==> src/rtl/taillight_seq.sv <==
// Turn-signal / hazard taillight sequencer.
// A free-running step counter paces the animation; the FSM and all lamp
// registers change only on step ticks.
// Optional feature: define TAILLIGHT_CHASE_EN to let `mode` select chase
// frames; without it only fill frames exist and `mode` is ignored.
//
// state    | meaning
// ---------+--------------------------------------------------------------
// S_IDLE   | no activity, lamps dark, requests evaluated on every tick
// S_LEFT   | left pass running, pos walks 0..LAMPS (LAMPS = all-off frame)
// S_RIGHT  | right pass running, same as S_LEFT on the right side
// S_HAZARD | both sides blink all-on / all-off each tick
module taillight_seq #(
    parameter int LAMPS       = 3,
    parameter int STEP_CYCLES = 50_000_000
) (
    input  logic             clk,
    input  logic             rst,
    input  logic             left_req,
    input  logic             right_req,
    input  logic             hazard,
    input  logic             mode,
    output logic [LAMPS-1:0] left_lamps,
    output logic [LAMPS-1:0] right_lamps,
    output logic             busy
);

    localparam int CW = $clog2(STEP_CYCLES);
    localparam int PW = $clog2(LAMPS + 1);
    localparam logic [CW-1:0]    CNT_LAST = CW'(STEP_CYCLES - 1);
    localparam logic [PW-1:0]    POS_OFF  = PW'(LAMPS);
    localparam logic [LAMPS-1:0] ALL_ON   = '1;

    typedef enum logic [1:0] {S_IDLE, S_LEFT, S_RIGHT, S_HAZARD} state_t;

    state_t           state_q, state_d;
    logic [CW-1:0]    cnt_q, cnt_d;
    logic [PW-1:0]    pos_q, pos_d;
    logic [LAMPS-1:0] left_q, left_d;
    logic [LAMPS-1:0] right_q, right_d;
    logic             tick;
    logic             chase;
    logic             start_eval;

`ifdef TAILLIGHT_CHASE_EN
    assign chase = mode;
`else
    // Tie chase off so the chase decode folds away; keep mode visibly consumed.
    logic unused_mode;
    assign unused_mode = mode;
    assign chase       = 1'b0;
`endif

    // Lamp pattern for a given position; pos == LAMPS is always dark.
    function automatic logic [LAMPS-1:0] frame(input logic [PW-1:0] p, input logic ch);
        logic [LAMPS-1:0] f;
        for (int i = 0; i < LAMPS; i++) begin
            f[i] = ch ? (PW'(i) == p) : (PW'(i) <= p);
        end
        if (p == POS_OFF) begin
            f = '0;
        end
        return f;
    endfunction

    assign tick  = (cnt_q == CNT_LAST);
    assign cnt_d = tick ? '0 : cnt_q + CW'(1);

    // Step counter, state and lamp registers.
    always_ff @(posedge clk) begin
        if (rst) begin
            cnt_q   <= '0;
            state_q <= S_IDLE;
            pos_q   <= '0;
            left_q  <= '0;
            right_q <= '0;
        end else begin
            cnt_q   <= cnt_d;
            state_q <= state_d;
            pos_q   <= pos_d;
            left_q  <= left_d;
            right_q <= right_d;
        end
    end

    // Next state, position and frame; everything holds between ticks.
    always_comb begin
        state_d    = state_q;
        pos_d      = pos_q;
        left_d     = left_q;
        right_d    = right_q;
        start_eval = 1'b0;
        if (tick) begin
            unique case (state_q)
                S_IDLE: start_eval = 1'b1;
                S_LEFT, S_RIGHT: begin
                    if (hazard) begin
                        state_d = S_HAZARD;
                        pos_d   = '0;
                        left_d  = ALL_ON;
                        right_d = ALL_ON;
                    end else if (pos_q == POS_OFF) begin
                        // End of pass: behave like IDLE so a held request loops seamlessly.
                        start_eval = 1'b1;
                    end else begin
                        pos_d = pos_q + PW'(1);
                        if (state_q == S_LEFT) begin
                            left_d = frame(pos_q + PW'(1), chase);
                        end else begin
                            right_d = frame(pos_q + PW'(1), chase);
                        end
                    end
                end
                S_HAZARD: begin
                    if (left_q == ALL_ON) begin
                        left_d  = '0;
                        right_d = '0;
                        if (!hazard) begin
                            state_d = S_IDLE;
                        end
                    end else begin
                        left_d  = ALL_ON;
                        right_d = ALL_ON;
                    end
                end
                default: state_d = S_IDLE;
            endcase
            if (start_eval) begin
                state_d = S_IDLE;
                pos_d   = '0;
                left_d  = '0;
                right_d = '0;
                if (hazard || (left_req && right_req)) begin
                    state_d = S_HAZARD;
                    left_d  = ALL_ON;
                    right_d = ALL_ON;
                end else if (left_req) begin
                    state_d = S_LEFT;
                    left_d  = frame('0, chase);
                end else if (right_req) begin
                    state_d = S_RIGHT;
                    right_d = frame('0, chase);
                end
            end
        end
    end

    assign left_lamps  = left_q;
    assign right_lamps = right_q;
    assign busy        = (state_q != S_IDLE);

endmodule

==> config.mk <==
export PLATFORM = asap7
export DESIGN_NAME = taillight_seq
export DESIGN_NICKNAME = d
export VERILOG_FILES = /design/src/rtl/taillight_seq.sv
export SDC_FILE = /design/constraint.sdc
export NUM_CORES = 1
export LEC_CHECK = 0
export ABC_AREA = 1
export BUFFER_PORTS_ARGS = -buffer_cell BUFx2_ASAP7_75t_R
export CORE_UTILIZATION = 45
export CORNER = BC
export CTS_CLUSTER_DIAMETER = 8
export DETAILED_ROUTE_END_ITERATION = 12
export GPL_TIMING_DRIVEN = 0
export PLACE_DENSITY = 0.65
export RECOVER_POWER = 100
export SLEW_MARGIN = 20
export SYNTH_ARGS = -nofsm -noshare
export SYNTH_HDL_FRONTEND = slang
export SYNTH_SLANG_ARGS = --single-unit
==> constraint.sdc <==
# times in ps, capacitances in fF
create_clock -name clk -period 500 [get_ports clk]
set_input_delay 50 -clock clk [delete_from_list [all_inputs] [get_ports clk]]
set_output_delay 50 -clock clk [all_outputs]
set_load 3 [all_outputs]
==> results of run 1 <==
final cells by class:
type / instances / area share [%]
multi-input combinational: 183 / 56.0
tap: 62 / 4.93
clock buffer: 7 / 1.63
buffer: 6 / 1.23
sequential: 36 / 28.6
inverter: 45 / 5.41
timing repair buffer: 11 / 2.19
cell usage after synthesis, drive strengths merged (4+ instances only):
master,instances
AND2,6
AND3,23
AO21,5
AOI21,18
BUF,6
DFFHQN,36
INV,45
NAND2,47
NAND3,15
NOR2,28
NOR3,5
OAI21,18
OR4,4
XOR2,5
layout by cell type (no fill, tap or decap), drive strengths merged:
cell and n:
AND2 6, AND3 23, AND4 2, AO21 5, AOI21 18, AOI211 1
BUF 24, DFFHQN 36, INV 45, NAND2 47, NAND3 15, NOR2 28
NOR3 5, OA21 2, OAI21 18, OAI22 1, OR2 2, OR4 4
XNOR2 1, XOR2 5
flip-flops by register name, indices dropped and copies added, names as in the netlist:
| signal | flops |
|---|---|
| state_q | 2 |
| left_lamps | 3 |
| right_lamps | 3 |
| cnt_q | 26 |
| pos_q | 2 |
metal layers:
layer | GRT usage [%] | wire (um) | vias up
M1 | - | - | 895
M2 | 15.2 | 239 | 1099
M3 | 10.1 | 221 | 51
M4 | 1.48 | 26 | 12
M5 | 2.21 | 15 | 0
M6 | 0 | 0 | 0
M7 | 0 | 0 | -
logic make-up after synthesis:
family / after synthesis / share of synthesized area [%]
AOI/OAI and AO/OA: 45 / 15.2
and+or+nand+nor: 132 / 43.5
DFF: 36 / 30.9
xor gates and xnor gates: 6 / 2.83
buffers and inverters: 51 / 7.64
final timing paths:
kind / start / to / slack [ps]
hold reg to reg: right_lamps[0] / right_lamps[0] / 45
setup / recovery: cnt_q[0] / cnt_q[22] / 261
hold / removal: rst / cnt_q[19] / 35
setup reg to reg: cnt_q[0] / cnt_q[22] / 261
critical path, stage by stage, from the launching register on:
cell and delay (ps):
DFFHQNx1 50, NOR2x2 13, NAND2x1 29, NOR2x1 37, NAND2x1 32, NOR2x1 30
AO21x1 24, AOI21x1 9
power by group through the flow:
stage	Clock [W]	Sequential, W	Combinational, W
after floorplan	0	0.000114	0.00000867
after global placement	0	0.000114	0.0000107
after detailed placement	0	0.000114	0.0000107
after CTS	0.0000609	0.000109	0.0000107
after global routing	0.0000645	0.000109	0.0000106
final	0.0000597	0.000109	0.0000101
through the flow:
step | total power [W] | worst slack (ps) | area, um^2 | utilization, % | instances
6_report | 0.000179 | 261 | 36.7 | 50.7 | 350
3_5_place_dp | 0.000124 | 294 | 36.6 | 50.6 | 343
3_3_place_gp | 0.000124 | 294 | 36.6 | 50.6 | 343
2_1_floorplan | 0.000122 | 314 | 34.0 | - | 270
4_1_cts | 0.000181 | 301 | 37.2 | 51.4 | 350
5_1_grt | 0.000184 | 248 | 36.7 | 50.7 | 350
==> flow_summary.toml, run 1 <==
[status]
status = "finished clean"

[cells_and_area]
seqCellArea_um2 = 10.5
n_antenna_cell = 0
multiInputGateArea_um2 = 20.5
nets = 294
drive_gt1_share_pct = 19.4
syn2layout_area_growth_pct = 7.94
n_fill_cell = 400

[timing]
finalCriticalPeriod_ps = 239
worstMarginPinSlew_ps = 67.4
finalSetupViolations = 0
slew_headroom_pct = 78.9
setup-tns-final_ps = 0
rsz0062_at_grt = "no"
finalHoldViolCount = 0
clock_skew_ps = 3.61
fmax_mhz = 4190
whs_ps = 34.8
maxSlewViolCount = 0
finalCritPeriodShare_pct = 47.8

[detailed_routing]
drc = 0
first_pass_iters = 2
wl_per_cell_um = 1.43
vias = 2057
wl_um = 502
ant_nets = 0
via_per_inst = 5.88
drtIter0Drc = 32

[worst_setup_path]
endpoint_kind = "flop"
crit_required_ps = 527
startpoint_type = "flop"
reg2reg_depth = 7
cp.arrival_ps = 266
worstPathMaxFanout = 7
worst-setup-path-type = "flop to flop"

[power]
peakVddDrop_uv = 1350
internal_power_w = 0.000135
p_per_area_nw_per_um2 = 4880
p_comb_share_pct = 5.6
netSwitchingFraction_pct = 24.6
switchingPower_w = 0.0000441
seqPwrFrac_pct = 61.0
p_leak_nw = 21.7
power_frac_clock_pct = 33.3

[global_routing]
grt_max_degree = 11
track_usage_pct = 5.90
overflow = 0
grt_pass1_vias = 1953
grt_first_pass_wirelength_um = 853

[placement]
port_buffers = 11
place.gp.congestion = 0.553
hpwlAfterDp_um = 395

[logic_synthesis]
synth.net_count = 276
synthCells = 270
ys_seq_area_share_pct = 30.9
synth.cell_area_um2 = 34.0
yosysUniqueCellTypes = 29
yosys.area.top_type = "DFFHQNx1"
async_flop_share_pct = 0
synth_top_flop_cell = "DFFHQNx1"
syn_area_per_cell_um2 = 0.126
synth_area_leaders = "DFFHQNx1 (31%), NAND2x1 (11%), NAND3x1 (7.1%)"
synth_warnings = 1
synth_top_area_share_pct = 30.9
ys_ff_latch = 36

[cts]
cts_tree = "built"
cts_buffer_depth = 2
clkTransAtPathRegs_ps = 26
cts.htree.levels = 2
cts_setup_buffers = 0
clock-sinks = 36
cts_root_buf = "BUFx2"
numCtsBuffers = 5
cts_hold_buffers = 0
clk_latency_ps = 39
cts-resized-gates = 0

[floorplanning]
die_h_um = 10.7
io_pins = 13
rows = 31
core-area_um2 = 72.3
die_x_um = 10.7
initial_core_util_pct = 47.0
dieArea_um2 = 114

[worst_hold_path]
hold_path.class = "input port to flop"
holdPathStages = 3

[flow_run]
max-cap-violations = 0
Power figures use the tool's default switching activity.
==> run 2: changes to the inputs <==
==> constraint.sdc (replaced) <==
# times in ps, capacitances in fF
create_clock -name clk -period 220 [get_ports clk]
set_input_delay 22 -clock clk [delete_from_list [all_inputs] [get_ports clk]]
set_output_delay 22 -clock clk [all_outputs]
set_load 3 [all_outputs]
==> run 2 against run 1 <==
  * Sequential power is 130% higher
  * Power is 130% higher
  * Clock skew is 0.13 ps lower
  * Highest routed layer unchanged
  * Register-to-register slack worse by 240 ps
  * Combinational power is 140% higher
  * Wire length is 1.0% higher
  * Core utilization is 0.52 points higher
==> flow_summary.toml, run 2 (same netlist as run 1, synthesis figures left out) <==
[cts]
clkTransAtPathRegs_ps = 23
clock-sinks = 36
clk_latency_ps = 39
cts.htree.levels = 2
cts_hold_buffers = 0
cts_root_buf = "BUFx2"
cts_setup_buffers = 0
numCtsBuffers = 5
cts_tree = "built"
cts_buffer_depth = 2
cts-resized-gates = 0

[timing]
worstMarginPinSlew_ps = 67.7
fmax_mhz = 4940
finalCritPeriodShare_pct = 92.0
setup-tns-final_ps = 0
maxSlewViolCount = 0
finalCriticalPeriod_ps = 202
rsz0062_at_grt = "no"
clock_skew_ps = 3.48
finalSetupViolations = 0
slew_headroom_pct = 78.8
finalHoldViolCount = 0
setup_ws_ps = 17.7

[power]
power_frac_clock_pct = 33.3
internal_power_w = 0.000307
p_leak_nw = 22.1
switchingPower_w = 0.000101
seqPwrFrac_pct = 60.8
peakVddDrop_uv = 3070
p_per_area_nw_per_um2 = 11000
netSwitchingFraction_pct = 24.7
p_comb_share_pct = 5.8

[placement]
port_buffers = 11
place.gp.congestion = 0.553
dpl.cell_count = 343
hpwlAfterDp_um = 395
pre_cts_slack_ps = 20.0

[worst_setup_path]
crit_required_ps = 246
slowest_stage = "DFFHQNx1"
crit_buf_inv = 1
worstPathMaxFanout = 10
cp.arrival_ps = 228
endpoint_kind = "flop"
crit_family = "simple AND/OR/NAND/NOR gates"
max_stage_delay_ps = 50
path_cells = "NOR2x2, NAND2x2, NOR3x2, NAND3x1, BUFx2, OAI21x1, AOI21x1"
worst-setup-path-type = "flop to flop"
startpoint_type = "flop"

[cells_and_area]
top_register = "cnt_q"
nets = 294
syn2layout_area_growth_pct = 9.05
instances_no_fill = 350
layout_common_cells = "INVx1 (44), NAND2x1 (44), DFFHQNx1 (36), NOR2x1 (22), BUFx2 (19)"
drive_gt1_share_pct = 21.2
n_antenna_cell = 0
largest_register_ff_count = 26

[detailed_routing]
drt-m2-wl_um = 237
vias = 2079
wl_m3_um = 226
wl_per_cell_um = 1.45
drc = 0
first_pass_iters = 2
ant_nets = 0
wl_um = 507
via_per_inst = 5.94
wl_m4_um = 27
drtIter0Drc = 34

[worst_hold_path]
hold_path.class = "input port to flop"

[global_routing]
track_usage_pct = 5.90
grt_pass1_vias = 1953
grt_first_pass_wirelength_um = 853
grt_max_degree = 11
overflow = 0

[flow_run]
max-cap-violations = 0

[floorplanning]
die_x_um = 10.7
core-area_um2 = 72.3
io_pins = 13
die_h_um = 10.7
dieArea_um2 = 114
initial_core_util_pct = 47.0
rows = 31

[status]
status = "finished clean"
run 2: cell count changes in the layout (fill, tap and decap cells not counted):
cell / before / now
NOR2x2: 4 / 6
BUFx3: 1 / 2
NAND2x1: 47 / 44
NOR2x1: 24 / 22
BUFx6f: 0 / 1
NAND2x2: 0 / 3
BUFx2: 21 / 19
run 2: final cells by class:
class                           count  area [um^2]
Sequential cell                    36         10.5
Clock buffer                        7        0.598
Inverter                           45         1.98
Multi-Input combinational cell    183         20.8
Buffer                              6        0.539
Timing Repair Buffer               11        0.802
Tap cell                           62         1.81
Fill cell                         395         35.3
run 2: metrics by stage:
| step | utilization (%) | cell area, um^2 | total power [W] | hold WS (ps) |
|---|---|---|---|---|
| final | 51.2 | 37.1 | 0.000408 | 7.16 |
| after floorplan | - | 34.0 | 0.000278 | 30.5 |
| after CTS | 51.4 | 37.2 | 0.000411 | 5.48 |
| after global placement | 50.6 | 36.6 | 0.000283 | 43.6 |
| after global routing | 51.2 | 37.1 | 0.000420 | 4.89 |
| after detailed placement | 50.6 | 36.6 | 0.000283 | 43.5 |
run 2: metal layers:
layer | part of all wire (%) | track usage [%]
M7 | 0 | 0
M6 | 0 | 0
M5 | 3.0 | 2.21
M4 | 5.3 | 1.48
M3 | 45 | 10.1
M2 | 47 | 15.2
run 2: worst min-delay path, stage by stage:
cell and delay, ps:
BUFx2 12, INVx1 10, AND3x1 13
run 2: power by group through the flow:
stage / logic [W] / registers, W / clock network [W]
final: 0.0000239 / 0.000248 / 0.000136
after global placement: 0.0000243 / 0.000258 / 0
after floorplan: 0.0000197 / 0.000258 / 0
after detailed placement: 0.0000243 / 0.000259 / 0
after global routing: 0.0000250 / 0.000249 / 0.000147
after CTS: 0.0000243 / 0.000248 / 0.000138
run 2: worst paths after layout:
path / from / endpoint / slack, ps / cells after the start
max: cnt_q[0] / pos_q[1] / 18 / 7
max reg2reg: cnt_q[0] / pos_q[1] / 18 / 7
min: rst / cnt_q[5] / 7 / 3
min reg2reg: right_lamps[0] / right_lamps[0] / 45 / 3
==> run 3: changes to the inputs <==
--- a/config.mk
+++ b/config.mk
@@ -7,12 +7,12 @@
 export LEC_CHECK = 0
 export ABC_AREA = 1
 export BUFFER_PORTS_ARGS = -buffer_cell BUFx2_ASAP7_75t_R
-export CORE_UTILIZATION = 45
+export CORE_UTILIZATION = 50
 export CORNER = BC
 export CTS_CLUSTER_DIAMETER = 8
 export DETAILED_ROUTE_END_ITERATION = 12
 export GPL_TIMING_DRIVEN = 0
-export PLACE_DENSITY = 0.65
+export PLACE_DENSITY = 0.7
 export RECOVER_POWER = 100
 export SLEW_MARGIN = 20
 export SYNTH_ARGS = -nofsm -noshare
==> run 3 against run 2 <==
  * Register-to-register slack hardly changed
  * Power is 0.73% lower
  * First-iteration DRC count up 18%
  * Die area decreased by 8.2%
  * Clock skew down 0.36 ps
  * Fmax decreased by 0.35%
  * Clock power barely moved
  * Sequential cell count unchanged
  * Via count increased by 1.0%
  * Non-clock buffer count unchanged
  * Count of clock-buffer cells in the layout is the same
  * Critical path depth increased by 1
  * Critical path type unchanged
  * Critical endpoint is now cnt_q[15]
  * Highest routed layer unchanged
==> flow_summary.toml, run 3 (same netlist as run 1, synthesis figures left out) <==
[detailed_routing]
wl_per_cell_um = 1.41
wl_m4_um = 23
via_per_inst = 6.03
drc = 0
drt-m2-wl_um = 222
vias = 2100
drtIter0Drc = 40
ant_nets = 0
wl_m3_um = 230
first_pass_iters = 3
wl_um = 491

[floorplanning]
die_x_um = 10.2
die_h_um = 10.2
rows = 30
dieArea_um2 = 105
io_pins = 13
core-area_um2 = 66.5
initial_core_util_pct = 51.1

[cts]
clk_latency_ps = 38
numCtsBuffers = 5
clkTransAtPathRegs_ps = 23
cts_hold_buffers = 0
cts-resized-gates = 0
cts_setup_buffers = 0
clock-sinks = 36
cts_root_buf = "BUFx2"
cts.htree.levels = 2
cts_buffer_depth = 2
cts_tree = "built"

[timing]
setup-tns-final_ps = 0
clock_skew_ps = 3.12
worstMarginPinSlew_ps = 67.0
slew_headroom_pct = 79.0
maxSlewViolCount = 0
whs_ps = 7.44
fmax_mhz = 4920
finalCriticalPeriod_ps = 203
rsz0062_at_grt = "no"
finalHoldViolCount = 0
finalSetupViolations = 0
finalCritPeriodShare_pct = 92.3

[cells_and_area]
largest_register_ff_count = 26
final_core_utilization_pct = 55.6
instances_no_fill = 348
nets = 294
drive_gt1_share_pct = 20.8
final_common_cell = "NAND2x1"
n_antenna_cell = 0
top_register = "cnt_q"
layout_common_cells = "NAND2x1 (45), INVx1 (44), DFFHQNx1 (36), NOR2x1 (22), BUFx2 (19)"
n_fill_cell = 388
syn2layout_area_growth_pct = 8.79

[power]
p_comb_share_pct = 5.9
p_leak_nw = 22.0
totalPowerFinal_w = 0.000405
p_per_area_nw_per_um2 = 11000
seqPwrFrac_pct = 61.3
internal_power_w = 0.000307
netSwitchingFraction_pct = 24.2
peakVddDrop_uv = 3000
power_frac_clock_pct = 32.8
switchingPower_w = 0.0000981

[global_routing]
grt_first_pass_wirelength_um = 840
grt_max_degree = 11
overflow = 0
grt_pass1_vias = 1964
track_usage_pct = 6.34

[worst_setup_path]
r2r_slack_ps = 17
startpoint_type = "flop"
worstPathMaxFanout = 10
worst-setup-path-type = "flop to flop"
crit_required_ps = 250
endpoint_kind = "flop"
cp.arrival_ps = 234

[placement]
port_buffers = 11
dpl.cell_count = 341
place.gp.congestion = 0.558
hpwlAfterDp_um = 391

[worst_hold_path]
hold_path.class = "input port to flop"

[status]
status = "finished clean"

[flow_run]
max-cap-violations = 0
[run 3: path summary, 6_finish.rpt]
kind / startpoint / end / cells past startpoint
hold / removal: rst / cnt_q[5] / 3
hold reg to reg: right_lamps[0] / right_lamps[0] / 3
setup reg to reg: cnt_q[0] / cnt_q[15] / 8
setup / recovery: cnt_q[0] / cnt_q[15] / 8
[run 3: power by group through the flow]
stage	clock (W)	combinational [W]	sequential (W)
floorplan	0	0.0000197	0.000258
CTS	0.000136	0.0000244	0.000248
detailed placement	0	0.0000244	0.000259
global placement	0	0.0000243	0.000258
finish	0.000133	0.0000238	0.000248
global route	0.000144	0.0000250	0.000249
[run 3: metal layers]
metal / up-vias / global-route usage (%) / share of wire, %
M1: 894 / - / -
M2: 1138 / 15.5 / 45
M3: 53 / 11.6 / 47
M4: 15 / 1.84 / 4.7
M5: 0 / 2.09 / 2.9
M6: 0 / 0 / 0
M7: - / 0 / 0
[run 3: stage by stage]
step | setup slack [ps] | cell area, um^2
after floorplan | 34.3 | 34.0
after global placement | 22.5 | 36.5
after detailed placement | 22.3 | 36.5
after CTS | 21.0 | 37.1
after global routing | 6.95 | 37.0
final | 16.9 | 37.0
[run 3: cell type report]
class	instances	area [um^2]	share of cell area [%]
plain buffers	6	0.569	1.54
clock buffers	7	0.598	1.62
inverters	45	1.98	5.36
multi-input cells	183	20.8	56.2
flip-flops and latches	36	10.5	28.4
well taps	60	1.75	4.73
repair buffers	11	0.802	2.17
[run 3: critical path, cell delays in order (launching register included)]
cell and delay (ps):
DFFHQNx1 51, NOR2x2 15, NAND2x2 21, NOR3x2 18, NAND2x1 17, NOR2x2 11, NOR2x1 16, BUFx6f 21
AND3x2 22
